## src/rtl/cm3_matrix_pkg.sv

```systemverilog
// Shared AHB encodings for the cm3_matrix bus matrix: transfer types, burst
// codes and slave responses used by the input stage, decoder and output stage.
package cm3_matrix_pkg;

    localparam logic [1:0] TRANS_IDLE   = 2'b00;
    localparam logic [1:0] TRANS_BUSY   = 2'b01;
    localparam logic [1:0] TRANS_NONSEQ = 2'b10;
    localparam logic [1:0] TRANS_SEQ    = 2'b11;

    localparam logic [2:0] BURST_INCR   = 3'b001;

    localparam logic [1:0] RESP_OKAY    = 2'b00;
    localparam logic [1:0] RESP_ERROR   = 2'b01;
    localparam logic [1:0] RESP_RETRY   = 2'b10;
    localparam logic [1:0] RESP_SPLIT   = 2'b11;

    // A replayed SEQ beat has lost its burst context, so it restarts as NONSEQ.
    function automatic logic [1:0] replay_trans(input logic [1:0] trans);
        logic [1:0] res;
        if (trans == TRANS_SEQ) begin
            res = TRANS_NONSEQ;
        end else begin
            res = trans;
        end
        return res;
    endfunction

    function automatic logic [2:0] replay_burst(input logic [1:0] trans, input logic [2:0] burst);
        logic [2:0] res;
        if (trans == TRANS_SEQ) begin
            res = BURST_INCR;
        end else begin
            res = burst;
        end
        return res;
    endfunction

endpackage

```

## src/rtl/cm3_matrix_hold_reg.sv

```systemverilog
// Enable-loaded register bank holding one AHB address phase (address and
// control fields) for later replay by the matrix input stage.
module cm3_matrix_hold_reg
    import cm3_matrix_pkg::*;
#(
    parameter int ADDR_W = 32,
    parameter int USER_W = 32
) (
    input  logic              HCLK,
    input  logic              HRESETn,
    input  logic              load_i,
    input  logic [ADDR_W-1:0] addr_i,
    input  logic [1:0]        trans_i,
    input  logic              write_i,
    input  logic [2:0]        size_i,
    input  logic [2:0]        burst_i,
    input  logic [3:0]        prot_i,
    input  logic              lock_i,
    input  logic [USER_W-1:0] auser_i,
    output logic [ADDR_W-1:0] addr_o,
    output logic [1:0]        trans_o,
    output logic              write_o,
    output logic [2:0]        size_o,
    output logic [2:0]        burst_o,
    output logic [3:0]        prot_o,
    output logic              lock_o,
    output logic [USER_W-1:0] auser_o
);

    // Capture the whole address phase whenever the master completes one.
    always_ff @(posedge HCLK or negedge HRESETn) begin
        if (!HRESETn) begin
            addr_o  <= {ADDR_W{1'b0}};
            trans_o <= TRANS_IDLE;
            write_o <= 1'b0;
            size_o  <= 3'b000;
            burst_o <= 3'b000;
            prot_o  <= 4'b0000;
            lock_o  <= 1'b0;
            auser_o <= {USER_W{1'b0}};
        end else if (load_i) begin
            addr_o  <= addr_i;
            trans_o <= trans_i;
            write_o <= write_i;
            size_o  <= size_i;
            burst_o <= burst_i;
            prot_o  <= prot_i;
            lock_o  <= lock_i;
            auser_o <= auser_i;
        end
    end

endmodule

```

## src/rtl/cm3_matrix_in_stage.sv

```systemverilog
// Slave-port input stage of cm3_matrix: holds an address phase the output
// stage could not take, replays it to the decoder and stalls the master meanwhile.
module cm3_matrix_in_stage
    import cm3_matrix_pkg::*;
#(
    parameter int ADDR_W = 32,
    parameter int USER_W = 32
) (
    input  logic              HCLK,
    input  logic              HRESETn,
    input  logic              HSELS,
    input  logic [ADDR_W-1:0] HADDRS,
    input  logic [1:0]        HTRANSS,
    input  logic              HWRITES,
    input  logic [2:0]        HSIZES,
    input  logic [2:0]        HBURSTS,
    input  logic [3:0]        HPROTS,
    input  logic              HMASTLOCKS,
    input  logic [USER_W-1:0] HAUSERS,
    input  logic              HREADYS,
    input  logic              active_dec,
    input  logic              readyout_dec,
    input  logic [1:0]        resp_dec,
    output logic              sel_in,
    output logic [ADDR_W-1:0] addr_in,
    output logic [1:0]        trans_in,
    output logic              write_in,
    output logic [2:0]        size_in,
    output logic [2:0]        burst_in,
    output logic [3:0]        prot_in,
    output logic              lock_in,
    output logic [USER_W-1:0] auser_in,
    output logic              ready_in,
    output logic              held_tran_in,
    output logic              HREADYOUTS,
    output logic [1:0]        HRESPS
);

    logic              load_reg_s;
    logic              pend_tran_q;
    logic              pend_tran_d;
    logic [ADDR_W-1:0] h_addr_s;
    logic [1:0]        h_trans_s;
    logic              h_write_s;
    logic [2:0]        h_size_s;
    logic [2:0]        h_burst_s;
    logic [3:0]        h_prot_s;
    logic              h_lock_s;
    logic [USER_W-1:0] h_auser_s;

    // IDLE/BUSY have HTRANS[1] clear, so they never reach the holding register.
    assign load_reg_s = HSELS & HTRANSS[1] & HREADYS;

    cm3_matrix_hold_reg #(
        .ADDR_W (ADDR_W),
        .USER_W (USER_W)
    ) u_hold_reg (
        .HCLK    (HCLK),
        .HRESETn (HRESETn),
        .load_i  (load_reg_s),
        .addr_i  (HADDRS),
        .trans_i (HTRANSS),
        .write_i (HWRITES),
        .size_i  (HSIZES),
        .burst_i (HBURSTS),
        .prot_i  (HPROTS),
        .lock_i  (HMASTLOCKS),
        .auser_i (HAUSERS),
        .addr_o  (h_addr_s),
        .trans_o (h_trans_s),
        .write_o (h_write_s),
        .size_o  (h_size_s),
        .burst_o (h_burst_s),
        .prot_o  (h_prot_s),
        .lock_o  (h_lock_s),
        .auser_o (h_auser_s)
    );

    // Pending flag next state: a new hold wins over a simultaneous acceptance.
    always_comb begin
        pend_tran_d = pend_tran_q;
        if (load_reg_s && !active_dec) begin
            pend_tran_d = 1'b1;
        end else if (pend_tran_q && active_dec) begin
            pend_tran_d = 1'b0;
        end else begin
            pend_tran_d = pend_tran_q;
        end
    end

    // Pending flag register.
    always_ff @(posedge HCLK or negedge HRESETn) begin
        if (!HRESETn) begin
            pend_tran_q <= 1'b0;
        end else begin
            pend_tran_q <= pend_tran_d;
        end
    end

    // Decoder-side mux and master response; the live path stays combinational.
    always_comb begin
        sel_in       = HSELS;
        addr_in      = HADDRS;
        trans_in     = HTRANSS;
        write_in     = HWRITES;
        size_in      = HSIZES;
        burst_in     = HBURSTS;
        prot_in      = HPROTS;
        lock_in      = HMASTLOCKS;
        auser_in     = HAUSERS;
        held_tran_in = 1'b0;
        HREADYOUTS   = readyout_dec;
        HRESPS       = resp_dec;
        if (pend_tran_q) begin
            sel_in       = 1'b1;
            addr_in      = h_addr_s;
            trans_in     = replay_trans(h_trans_s);
            write_in     = h_write_s;
            size_in      = h_size_s;
            burst_in     = replay_burst(h_trans_s, h_burst_s);
            prot_in      = h_prot_s;
            lock_in      = h_lock_s;
            auser_in     = h_auser_s;
            held_tran_in = 1'b1;
            // The master's data phase belongs to the held transfer, not yet started.
            HREADYOUTS   = 1'b0;
            HRESPS       = RESP_OKAY;
        end else begin
            held_tran_in = 1'b0;
        end
    end

    // No output-side data phase is open while holding, so the decoder may sample.
    assign ready_in = pend_tran_q | HREADYS;

endmodule

```

## config.mk

```make
export PLATFORM = ihp-sg13g2
export DESIGN_NAME = cm3_matrix_in_stage
export DESIGN_NICKNAME = d
export VERILOG_FILES = /design/src/rtl/cm3_matrix_pkg.sv /design/src/rtl/cm3_matrix_hold_reg.sv /design/src/rtl/cm3_matrix_in_stage.sv
export SDC_FILE = /design/constraint.sdc
export NUM_CORES = 1
export LEC_CHECK = 0
export BUFFER_PORTS_ARGS = -buffer_cell sg13g2_buf_2
export CORE_MARGIN = 17
export CORE_UTILIZATION = 30
export DETAILED_ROUTE_END_ITERATION = 8
export PLACE_DENSITY = 0.6
export SLEW_MARGIN = 20
export SYNTH_ARGS = -nofsm -noshare
export SYNTH_HDL_FRONTEND = slang
export SYNTH_SLANG_ARGS = --single-unit
```

## constraint.sdc

```tcl
create_clock -name HCLK -period 1.25 [get_ports HCLK]
set_input_delay 0.125 -clock HCLK [delete_from_list [all_inputs] [get_ports HCLK]]
set_output_delay 0.125 -clock HCLK [all_outputs]
set_load 0.01 [all_outputs]
```

-- Word level (Yosys, flattened, before mapping)
Cells that the tools add are included.
- flip-flop bits (word level): 79
- output and inout port bits: 84
- word-level logic and storage cells: 33
- equality and inequality tests: 1
- multiplexer cells: 16
- bitwise logic cells: 3
- reductions and logical operators: 4
- operator list (operator ; count):
    2-to-1 mux 32 bit ; 2
    2-to-1 mux 3 bit ; 3
    2-to-1 mux 1 bit ; 7
    2-to-1 mux 2 bit ; 3
    2-to-1 mux 4 bit ; 1
    AND 1 bit ; 2
    == test 2 bit, second input constant ; 1
    logical AND 1 bit ; 2
    nonzero test 2 bit ; 1
    logical NOT 1 bit ; 1
    bitwise OR 1 bit ; 1

-- Depth between registers and ports, before layout
Gate-level depths: netlist of run 1.
- depth in word-level cells: 4
- mapped depth: 5
- gate-level depth less buffers: 2

-- By module
A second synthesis of run 1 with hierarchy kept.
- cells, all modules: 271
- area, all modules: 7460.8 um^2
- modules (own cells, without submodules) (module ; times used ; cells each ; area each (um^2) ; sequential area each (um^2)):
    cm3_matrix_hold_reg ; 1 ; 165 ; 5550.2 ; 3821.1
    cm3_matrix_in_stage ; 1 ; 106 ; 1910.6 ; 49.0

-- Worst setup path after synthesis of run 1
OpenSTA, ideal clock, no wires.
- kind: flip-flop to output port
- start point: register pend_tran_q
- end point: output auser_in[13]
- data arrival time: 0.722 ns
- setup slack: 0.403 ns
- stages on the path, launching flop included: 5
- buffers on the path: 3
- cells stage by stage: dfrbpq_1 > buf_2 > buf_8 > buf_2 > mux2_1
- cells in the longest elaborated chain, start to end: 1
- ends and longest elaborated chain (item ; line ; text):
    from (decl) ; cm3_matrix_in_stage.sv:40 ; logic pend_tran_q;
    from (signal assigned) ; cm3_matrix_in_stage.sv:96 ; pend_tran_q <= pend_tran_d;
    2-to-1 mux 32 bit ; cm3_matrix_in_stage.sv:114 ; if (pend_tran_q) begin
    to (decl) ; cm3_matrix_in_stage.sv:32 ; output logic [USER_W-1:0] auser_in,
Every way passes these cells.

-- Worst setup path in the final report of run 1
- start point: register pend_tran_q
- end point: output prot_in[2]
- cells in the longest elaborated chain, start to end: 1
- ends and longest elaborated chain (item ; line ; text):
    2-to-1 mux 4 bit ; cm3_matrix_in_stage.sv:114 ;
    to (decl) ; cm3_matrix_in_stage.sv:30 ; output logic [3:0] prot_in,
Every way passes these cells.

==> results of run 1 <==
[where the power goes]
part	internal (mW)	switching, mW
combinational	0.592	0.347
sequential	3.96	0.147
clock	1.91	0.794
total	6.47	1.29
[flip-flops by register name (all words and copies together), names as in the netlist]
register	cells
u_hold_reg.trans_o	2
u_hold_reg.addr_o	32
pend_tran_q	1
u_hold_reg.burst_o	3
u_hold_reg.size_o	3
u_hold_reg.prot_o	4
u_hold_reg.lock_o	1
u_hold_reg.write_o	1
u_hold_reg.auser_o	32
[cell usage after synthesis (2+ instances only)]
cell type	count
mux2_1	152
dfrbpq_1	79
buf_2	8
buf_4	8
nor2b_1	4
a21oi_1	3
buf_8	3
nand2b_1	3
nand2_1	2
o21ai_1	2
or2_1	2
[final cells by class]
class | instances | area [sq um] | area share [%]
clock buffers | 17 | 749 | 7.82
multi-input cells | 171 | 2920 | 30.5
inverters | 1 | 5.44 | 0.0568
flip-flops and latches | 79 | 3870 | 40.4
repair buffers | 215 | 2020 | 21.1
clock inverters | 1 | 5.44 | 0.0568
[worst max-delay path by stage]
stage,from,end,slack [ps],cells past startpoint
3_5_place_dp,HSELS,u_hold_reg.addr_o[1],150,5
2_1_floorplan,pend_tran_q,auser_in[13],400,4
3_3_place_gp,HSELS,u_hold_reg.addr_o[0],200,5
4_1_cts,pend_tran_q,addr_in[31],7,4
5_1_grt,pend_tran_q,auser_in[24],-7,4
6_report,pend_tran_q,prot_in[2],80,5
[what timing repair did]
item | CTS | global route
resized for setup | 4 | 9
cloned | 0 | 0
hold endpoints to repair | 1 | 0
endpoints found under the setup margin | 25 | 37
hold buffers | 1 | 0
[layer usage]
layer	track usage (%)	up-vias	part of all wire, %
Metal4	0	0	0.22
Metal2	12.7	1237	50
Metal1	-	1469	-
Metal3	10.5	8	50
Metal5	0	-	0
[cells by family after synthesis]
logic type | Yosys count
AOI/OAI and AO/OA | 5
muxes | 152
DFF | 79
and+or+nand+nor | 14
buffers and inverters | 20
==> flow_metrics.env, run 1 <==
export IMPL_outcome="finished with violations"
export IMPL_violations="max-fanout violations"
export IMPL_setup_violations=0
export IMPL_drt_pass1_iterations=4
export IMPL_power_density_nw_per_um2=810
export IMPL_min_delay_start="HAUSERS[27]"
export IMPL_path_clk_slew_ps=30
export IMPL_n_fill_cell=1368
export IMPL_synth_xor_area_share_pct=0
export IMPL_overflow=0
export IMPL_syn_area_sq_um=7060
export IMPL_dp_slack_ps=155
export IMPL_clock_fmax_mhz=853
export IMPL_drv_cap=0
export IMPL_crit_top_cell="buf_8"
export IMPL_ys_seq_elements=79
export IMPL_min_path_cells=2
export IMPL_critPathMaxStageDelay_ps=200
export IMPL_synth_area_leaders="dfrbpq_1, mux2_1, buf_4"
export IMPL_rsz0062_at_grt="true"
export IMPL_synth_comb_area_leader="multiplexers"
export IMPL_hold_end="u_hold_reg.auser_o[27]"
export IMPL_synth_top_cell_by_area="dfrbpq_1"
export IMPL_dp_cells=465
export IMPL_n_antenna_cell=0
export IMPL_vdd_ir_drop_max_mv=6.19
export IMPL_wl_mm=14.9
export IMPL_drv_fanout=1
export IMPL_rr_worst_depth=4
export IMPL_cts_setup_buffers=0
export IMPL_path_buf_inv=4
export IMPL_cts_htree_levels=4
export IMPL_vias=2714
export IMPL_syn_nets=356
export IMPL_metal2Wirelength_mm=7.41
export IMPL_cts_buffers=17
export IMPL_final_cell_mix="buf_2, mux2_1, dfrbpq_1, buf_1, buf_16"
export IMPL_drc=0
export IMPL_path_cells="buf_8 > buf_4 > buf_8 > mux2_1 > buf_2"
export IMPL_max_slew_margin_pct=88.4
export IMPL_place_gp_congestion=0.572
export IMPL_area_growth_pct=35.6
export IMPL_whs_ps=32.0
export IMPL_yosysWarningCount=1
export IMPL_initialDrtViolationCount=66
export IMPL_initial_core_util_pct=30.5
export IMPL_clock_sinks=79
export IMPL_critPathMaxFanout=8
export IMPL_r2r_start="pend_tran_q"
export IMPL_worst_pin_slew_ps=292
export IMPL_synth_seq_area_share_pct=54.8
export IMPL_die_w_um=187
export IMPL_power_mw=7.76
export IMPL_drt_wirelength_per_cell_um=30.8
export IMPL_synthCells=270
export IMPL_period_needed_ps=1170
export IMPL_setup_tns_ps=0
export IMPL_critical_path_required_ps=1120
export IMPL_dieArea_sq_um=35100
export IMPL_cpMaxStageDelayCell="dfrbpq_1"
export IMPL_rr_endpoint="pend_tran_q"
export IMPL_layout_nets=571
export IMPL_hold_viol_final=0
export IMPL_clock_path_buffers=2
export IMPL_io_pins=170
export IMPL_crit_family="buffers and inverters"
export IMPL_avgSynthCellArea_sq_um=26.1
export IMPL_dr_wl_metal4_um=33
export IMPL_grt_usage_pct=5.74
export IMPL_postPlaceCellArea_sq_um=8760
export IMPL_synth_cell_types=15
export IMPL_final_layout_size_suffix_gt1_share_pct=43.6
export IMPL_synth_area_mux_share_pct=39.1
export IMPL_dpl_hpwl_mm=12.2
export IMPL_cts_tree="done"
export IMPL_tap_cells=0
export IMPL_metal3_length_mm=7.46
export IMPL_synth_top_area_share_pct=54.8
export IMPL_fp_coreArea_sq_um=23200
export IMPL_clk_latency_ps=290
export IMPL_startpoint_type="flop"
export IMPL_leakage_nw=931
export IMPL_cp_end_kind="output port"
export IMPL_port_buffers=169
export IMPL_die_h_um=187
export IMPL_synth_compound_area_share_pct=0.643
export IMPL_cts_root_buffer="buf_8"
export IMPL_synthSimpleGateAreaFrac_pct=1.72
export IMPL_hp_class="primary input to flop"
export IMPL_antenna_found_initial=0
export IMPL_placementRows=40
export IMPL_fin_ws_ps=78.2
export IMPL_utilization_pct=41.4
export IMPL_slew_violations=0
export IMPL_fin_crit_sh_pct=93.7
export IMPL_fin_worst_skew_ps=0
export IMPL_final_area_sq_um=9580
export IMPL_final_common_cell="buf_2"
export IMPL_grt_pass1_wl_mm=22.7
export IMPL_worstPathArrival_ps=1050
export IMPL_final_cells=484
export IMPL_grt_pass1_vias=3240
export IMPL_ant_nets=0
export IMPL_synth_ff_type="dfrbpq_1"
export IMPL_grt_max_degree=17
export IMPL_via_per_inst=5.61
export IMPL_critPathKind="flop to output port"
export IMPL_reg2reg_slack_ps=520
Power figures use the tool's default switching activity.
==> run 2, diff against run 1 <==
SETUP_SLACK_MARGIN = 0.1   (was unset)
==> flow_metrics.env, run 2 (synthesized netlist as in run 1, its figures left out) <==
export IMPL_max_slew_margin_pct=88.4
export IMPL_setup_violations=0
export IMPL_swShare_pct=16.6
export IMPL_final_common_cell="buf_2"
export IMPL_drv_cap=0
export IMPL_antenna_found_initial=0
export IMPL_combPwrFrac_pct=12.4
export IMPL_clock_sinks=79
export IMPL_final_cells=485
export IMPL_leakage_nw=927
export IMPL_clk_latency_ps=290
export IMPL_overflow=0
export IMPL_period_needed_ps=1130
export IMPL_tap_cells=0
export IMPL_die_w_um=187
export IMPL_port_buffers=169
export IMPL_path_clk_slew_ps=30
export IMPL_final_layout_size_suffix_gt1_share_pct=44.7
export IMPL_fp_coreArea_sq_um=23200
export IMPL_worst_pin_slew_ps=292
export IMPL_placementRows=40
export IMPL_grt_pass1_wl_mm=22.7
export IMPL_r2r_start="pend_tran_q"
export IMPL_critPathLaunch="pend_tran_q"
export IMPL_setup_tns_ps=0
export IMPL_dp_cells=465
export IMPL_drt_pass1_iterations=4
export IMPL_outcome="finished with violations"
export IMPL_layout_nets=572
export IMPL_n_antenna_cell=0
export IMPL_reg_top3="u_hold_reg.addr_o (32), u_hold_reg.auser_o (32), u_hold_reg.prot_o (4)"
export IMPL_grt_max_degree=17
export IMPL_critPathKind="flop to output port"
export IMPL_area_growth_pct=37.8
export IMPL_min_delay_start="HAUSERS[27]"
export IMPL_critical_path_required_ps=1120
export IMPL_intPower_mw=6.49
export IMPL_ant_nets=0
export IMPL_clock_path_buffers=2
export IMPL_vdd_ir_drop_max_mv=6.41
export IMPL_hold_viol_final=0
export IMPL_slew_violations=0
export IMPL_dp_slack_ps=155
export IMPL_initialDrtViolationCount=53
export IMPL_cts_htree_levels=4
export IMPL_whs_ps=33.2
export IMPL_wl_mm=15.0
export IMPL_hp_class="primary input to flop"
export IMPL_grt_usage_pct=5.75
export IMPL_cts_root_buffer="buf_8"
export IMPL_final_area_sq_um=9730
export IMPL_die_h_um=187
export IMPL_startpoint_type="flop"
export IMPL_seq_power_share_pct=52.8
export IMPL_fin_worst_skew_ps=0
export IMPL_fin_crit_sh_pct=90.1
export IMPL_violations="max-fanout violations"
export IMPL_cts_tree="done"
export IMPL_dieArea_sq_um=35100
export IMPL_drc=0
export IMPL_postPlaceCellArea_sq_um=8760
export IMPL_via_per_inst=5.59
export IMPL_drt_wirelength_per_cell_um=30.9
export IMPL_place_gp_congestion=0.572
export IMPL_final_cell_mix="buf_2, mux2_1, dfrbpq_1, buf_16, buf_1"
export IMPL_dpl_hpwl_mm=12.2
export IMPL_cts_buffers=17
export IMPL_worstPathArrival_ps=1000
export IMPL_grt_pass1_vias=3249
export IMPL_drv_fanout=1
export IMPL_io_pins=170
export IMPL_fin_ws_ps=124
export IMPL_critPathMaxFanout=8
export IMPL_n_fill_cell=1360
export IMPL_initial_core_util_pct=30.5
export IMPL_rsz0062_at_grt="true"
export IMPL_vias=2709
export IMPL_power_density_nw_per_um2=799
export IMPL_cp_end_kind="output port"
export IMPL_clock_fmax_mhz=888
export IMPL_switchingPower_mw=1.29
export IMPL_power_frac_clock_pct=34.8
-- run 2: changes by cell type in the layout (fill, tap and decap cells not counted) --
cell	before	now
buf_2	184	180
buf_1	20	17
buf_4	5	8
buf_8	6	9
buf_16	16	18
dfrbpq_1	79	78
dfrbpq_2	0	1
nor2b_1	4	3
nor2b_2	0	1
-- run 2: area by class of cell --
type	instances	area, sq um	area share, %
Clock buffer	17	749	7.70
Inverter	1	5.44	0.0559
Timing Repair Buffer	216	2170	22.3
Multi-Input combinational cell	171	2930	30.1
Clock inverter	1	5.44	0.0559
Sequential cell	79	3870	39.8
-- run 2: worst paths after layout --
check,depth (start not counted),end,slack [ps]
worst max-delay path,4,addr_in[31],120
worst min-delay path,2,u_hold_reg.auser_o[27],30
worst max register to register,4,pend_tran_q,550
worst min register to register,1,u_hold_reg.auser_o[30],310
max in group asynchronous,3,u_hold_reg.addr_o[0],820
min in group asynchronous,1,u_hold_reg.auser_o[9],100
-- run 2: metal layers --
layer / track usage, % / wire (um) / up-vias
Metal4: 0 / 27 / 0
Metal2: 12.7 / 7530 / 1233
Metal3: 10.5 / 7420 / 4
Metal5: 0 / 0 / -
Metal1: - / - / 1472
-- run 2: per-stage QoR --
step / total power [mW] / util, %
floorplan: 4.64 / -
CTS: 7.84 / 41.4
global placement: 5.07 / 37.8
global route: 8.06 / 42.0
detailed placement: 5.08 / 37.8
finish: 7.78 / 42.0
-- run 2: worst max-delay path, stage by stage (launching register included) --
cell	delay, ps
dfrbpq_2	190
buf_4	130
buf_4	130
mux2_1	170
buf_2	90
-- run 2: power groups by stage --
| stage | combinational, mW | sequential [mW] | clock, mW |
|---|---|---|---|
| 2_1_floorplan | 0.556 | 4.09 | 0 |
| 3_3_place_gp | 0.931 | 4.14 | 0 |
| 3_5_place_dp | 0.944 | 4.13 | 0 |
| 4_1_cts | 0.961 | 4.11 | 2.76 |
| 5_1_grt | 1.05 | 4.15 | 2.87 |
| 6_report | 0.965 | 4.11 | 2.71 |
-- run 2: timing repair --
action,in CTS,in global routing
hold buffers,1,0
gates resized for setup,17,16
pin swaps,0,1
endpoints found under the hold margin,1,0
setup endpoints to repair,68,64
setup buffers,0,1
==> run 3, diff against run 2 <==
==> constraint.sdc (replaced) <==
create_clock -name HCLK -period 1.25 [get_ports HCLK]
set_input_delay 0.375 -clock HCLK [delete_from_list [all_inputs] [get_ports HCLK]]
set_output_delay 0.375 -clock HCLK [all_outputs]
set_load 0.01 [all_outputs]
==> flow_metrics.env, run 3 (synthesized netlist as in run 1, its figures left out) <==
export IMPL_outcome="finished with violations"
export IMPL_violations="max-fanout violations, negative setup slack"
export IMPL_clk_latency_ps=290
export IMPL_slew_violations=0
export IMPL_dieArea_sq_um=35100
export IMPL_vdd_ir_drop_max_mv=6.40
export IMPL_fin_worst_skew_ps=0
export IMPL_postPlaceCellArea_sq_um=8910
export IMPL_whs_ps=216
export IMPL_initial_core_util_pct=30.5
export IMPL_intPower_mw=6.56
export IMPL_cp_end_kind="output port"
export IMPL_min_path_cells=2
export IMPL_final_area_sq_um=10300
export IMPL_r2r_start="pend_tran_q"
export IMPL_hold_end="pend_tran_q"
export IMPL_final_cells=490
export IMPL_multi_input_area_sq_um=2940
export IMPL_grt_usage_pct=5.84
export IMPL_clock_sinks=79
export IMPL_grt_pass1_wl_mm=23.2
export IMPL_rsz0062_at_grt="true"
export IMPL_place_gp_congestion=0.573
export IMPL_n_fill_cell=1321
export IMPL_io_pins=170
export IMPL_dp_slack_ps=-42.2
export IMPL_cts_tree="done"
export IMPL_cts_root_buffer="buf_8"
export IMPL_final_common_cell="buf_2"
export IMPL_ctsHoldBuffers=0
export IMPL_tap_cells=0
export IMPL_rr_worst_depth=5
export IMPL_min_delay_start="active_dec"
export IMPL_worst_pin_slew_ps=223
export IMPL_grt_max_degree=17
export IMPL_final_layout_size_suffix_gt1_share_pct=47.8
export IMPL_worstPathArrival_ps=1010
export IMPL_die_h_um=187
export IMPL_cts_buffers=17
export IMPL_wl_mm=15.4
export IMPL_drt_wirelength_per_cell_um=31.4
export IMPL_ant_nets=0
export IMPL_drt_pass1_iterations=4
export IMPL_power_density_nw_per_um2=767
export IMPL_power_frac_clock_pct=34.5
export IMPL_dpl_hpwl_mm=12.2
export IMPL_fin_ws_ps=-131
export IMPL_swShare_pct=16.8
export IMPL_area_growth_pct=45.6
export IMPL_reg2reg_slack_ps=540
export IMPL_vias=2720
export IMPL_fin_crit_sh_pct=111
export IMPL_path_clk_slew_ps=30
export IMPL_drv_fanout=1
export IMPL_hold_viol_final=0
export IMPL_grt_pass1_vias=3248
export IMPL_startpoint_type="flop"
export IMPL_clock_fmax_mhz=724
export IMPL_seq_power_share_pct=52.1
export IMPL_leakage_nw=911
export IMPL_cts_htree_levels=4
export IMPL_drv_cap=0
export IMPL_reg_top3="u_hold_reg.addr_o (32), u_hold_reg.auser_o (32), u_hold_reg.prot_o (4)"
export IMPL_layout_nets=577
export IMPL_clock_path_buffers=2
export IMPL_period_needed_ps=1380
export IMPL_fp_coreArea_sq_um=23200
export IMPL_dp_cells=463
export IMPL_seqCellArea_sq_um=3870
export IMPL_placementRows=40
export IMPL_setup_violations=83
export IMPL_via_per_inst=5.55
export IMPL_final_cell_mix="buf_2, mux2_1, dfrbpq_1, buf_16, buf_8"
export IMPL_die_w_um=187
export IMPL_critPathMaxFanout=8
export IMPL_port_buffers=169
export IMPL_overflow=0
export IMPL_antenna_found_initial=0
export IMPL_drc=0
export IMPL_hp_class="primary input to flop"
export IMPL_critPathKind="flop to output port"
export IMPL_max_slew_margin_pct=91.1
export IMPL_rr_endpoint="pend_tran_q"
export IMPL_initialDrtViolationCount=89
export IMPL_combPwrFrac_pct=13.3
export IMPL_switchingPower_mw=1.32
export IMPL_critical_path_required_ps=880
export IMPL_n_antenna_cell=0
[run 3: metal layers]
metal	global-route usage, %	wire (um)
Metal2	13.4	8040
Metal3	10.3	7320
Metal4	0	7
Metal5	0	0
[run 3: worst max-delay path by stage]
stage	start	endpoint	slack, ps	depth (start not counted)
2_1_floorplan	pend_tran_q	auser_in[13]	150	4
3_3_place_gp	HSELS	u_hold_reg.addr_o[15]	70	5
3_5_place_dp	pend_tran_q	addr_in[23]	-40	5
4_1_cts	pend_tran_q	burst_in[1]	-150	5
5_1_grt	pend_tran_q	auser_in[24]	-200	5
6_report	pend_tran_q	addr_in[23]	-130	5
[run 3: power groups by stage]
stage / Clock, mW / Combinational, mW / Sequential (mW)
floorplan: 0 / 0.556 / 4.09
global placement: 0 / 0.954 / 4.14
finish: 2.72 / 1.05 / 4.11
global route: 2.88 / 1.14 / 4.15
CTS: 2.78 / 1.03 / 4.12
detailed placement: 0 / 0.970 / 4.14
[run 3: layout make-up]
type | instances | share of cell area (%)
multi-input combinational | 171 | 28.6
clock buffer | 17 | 7.29
clock inverter | 1 | 0.0530
sequential | 79 | 37.7
inverter | 1 | 0.0530
timing repair buffer | 221 | 26.3
[run 3: what timing repair did]
| item | in CTS | in global routing |
|---|---|---|
| endpoints found under the setup margin | 84 | 84 |
| gates resized for setup | 35 | 17 |
| endpoints found under the hold margin | 0 | 0 |
| setup buffers | 4 | 5 |
| pin swaps | 3 | 0 |
[run 3: metrics by stage]
step / utilization, % / setup TNS [ps] / power [mW]
2_1_floorplan: - / 0 / 4.64
3_3_place_gp: 38.4 / 0 / 5.09
3_5_place_dp: 38.5 / -284 / 5.11
4_1_cts: 43.3 / -9830 / 7.93
5_1_grt: 44.4 / -12930 / 8.17
6_report: 44.4 / -7770 / 7.89
[run 3: worst max-delay path: stages (launching register included)]
cell and delay, ps:
dfrbpq_2 210, buf_8 110, buf_16 80, buf_16 70, mux2_1 160, buf_2 100
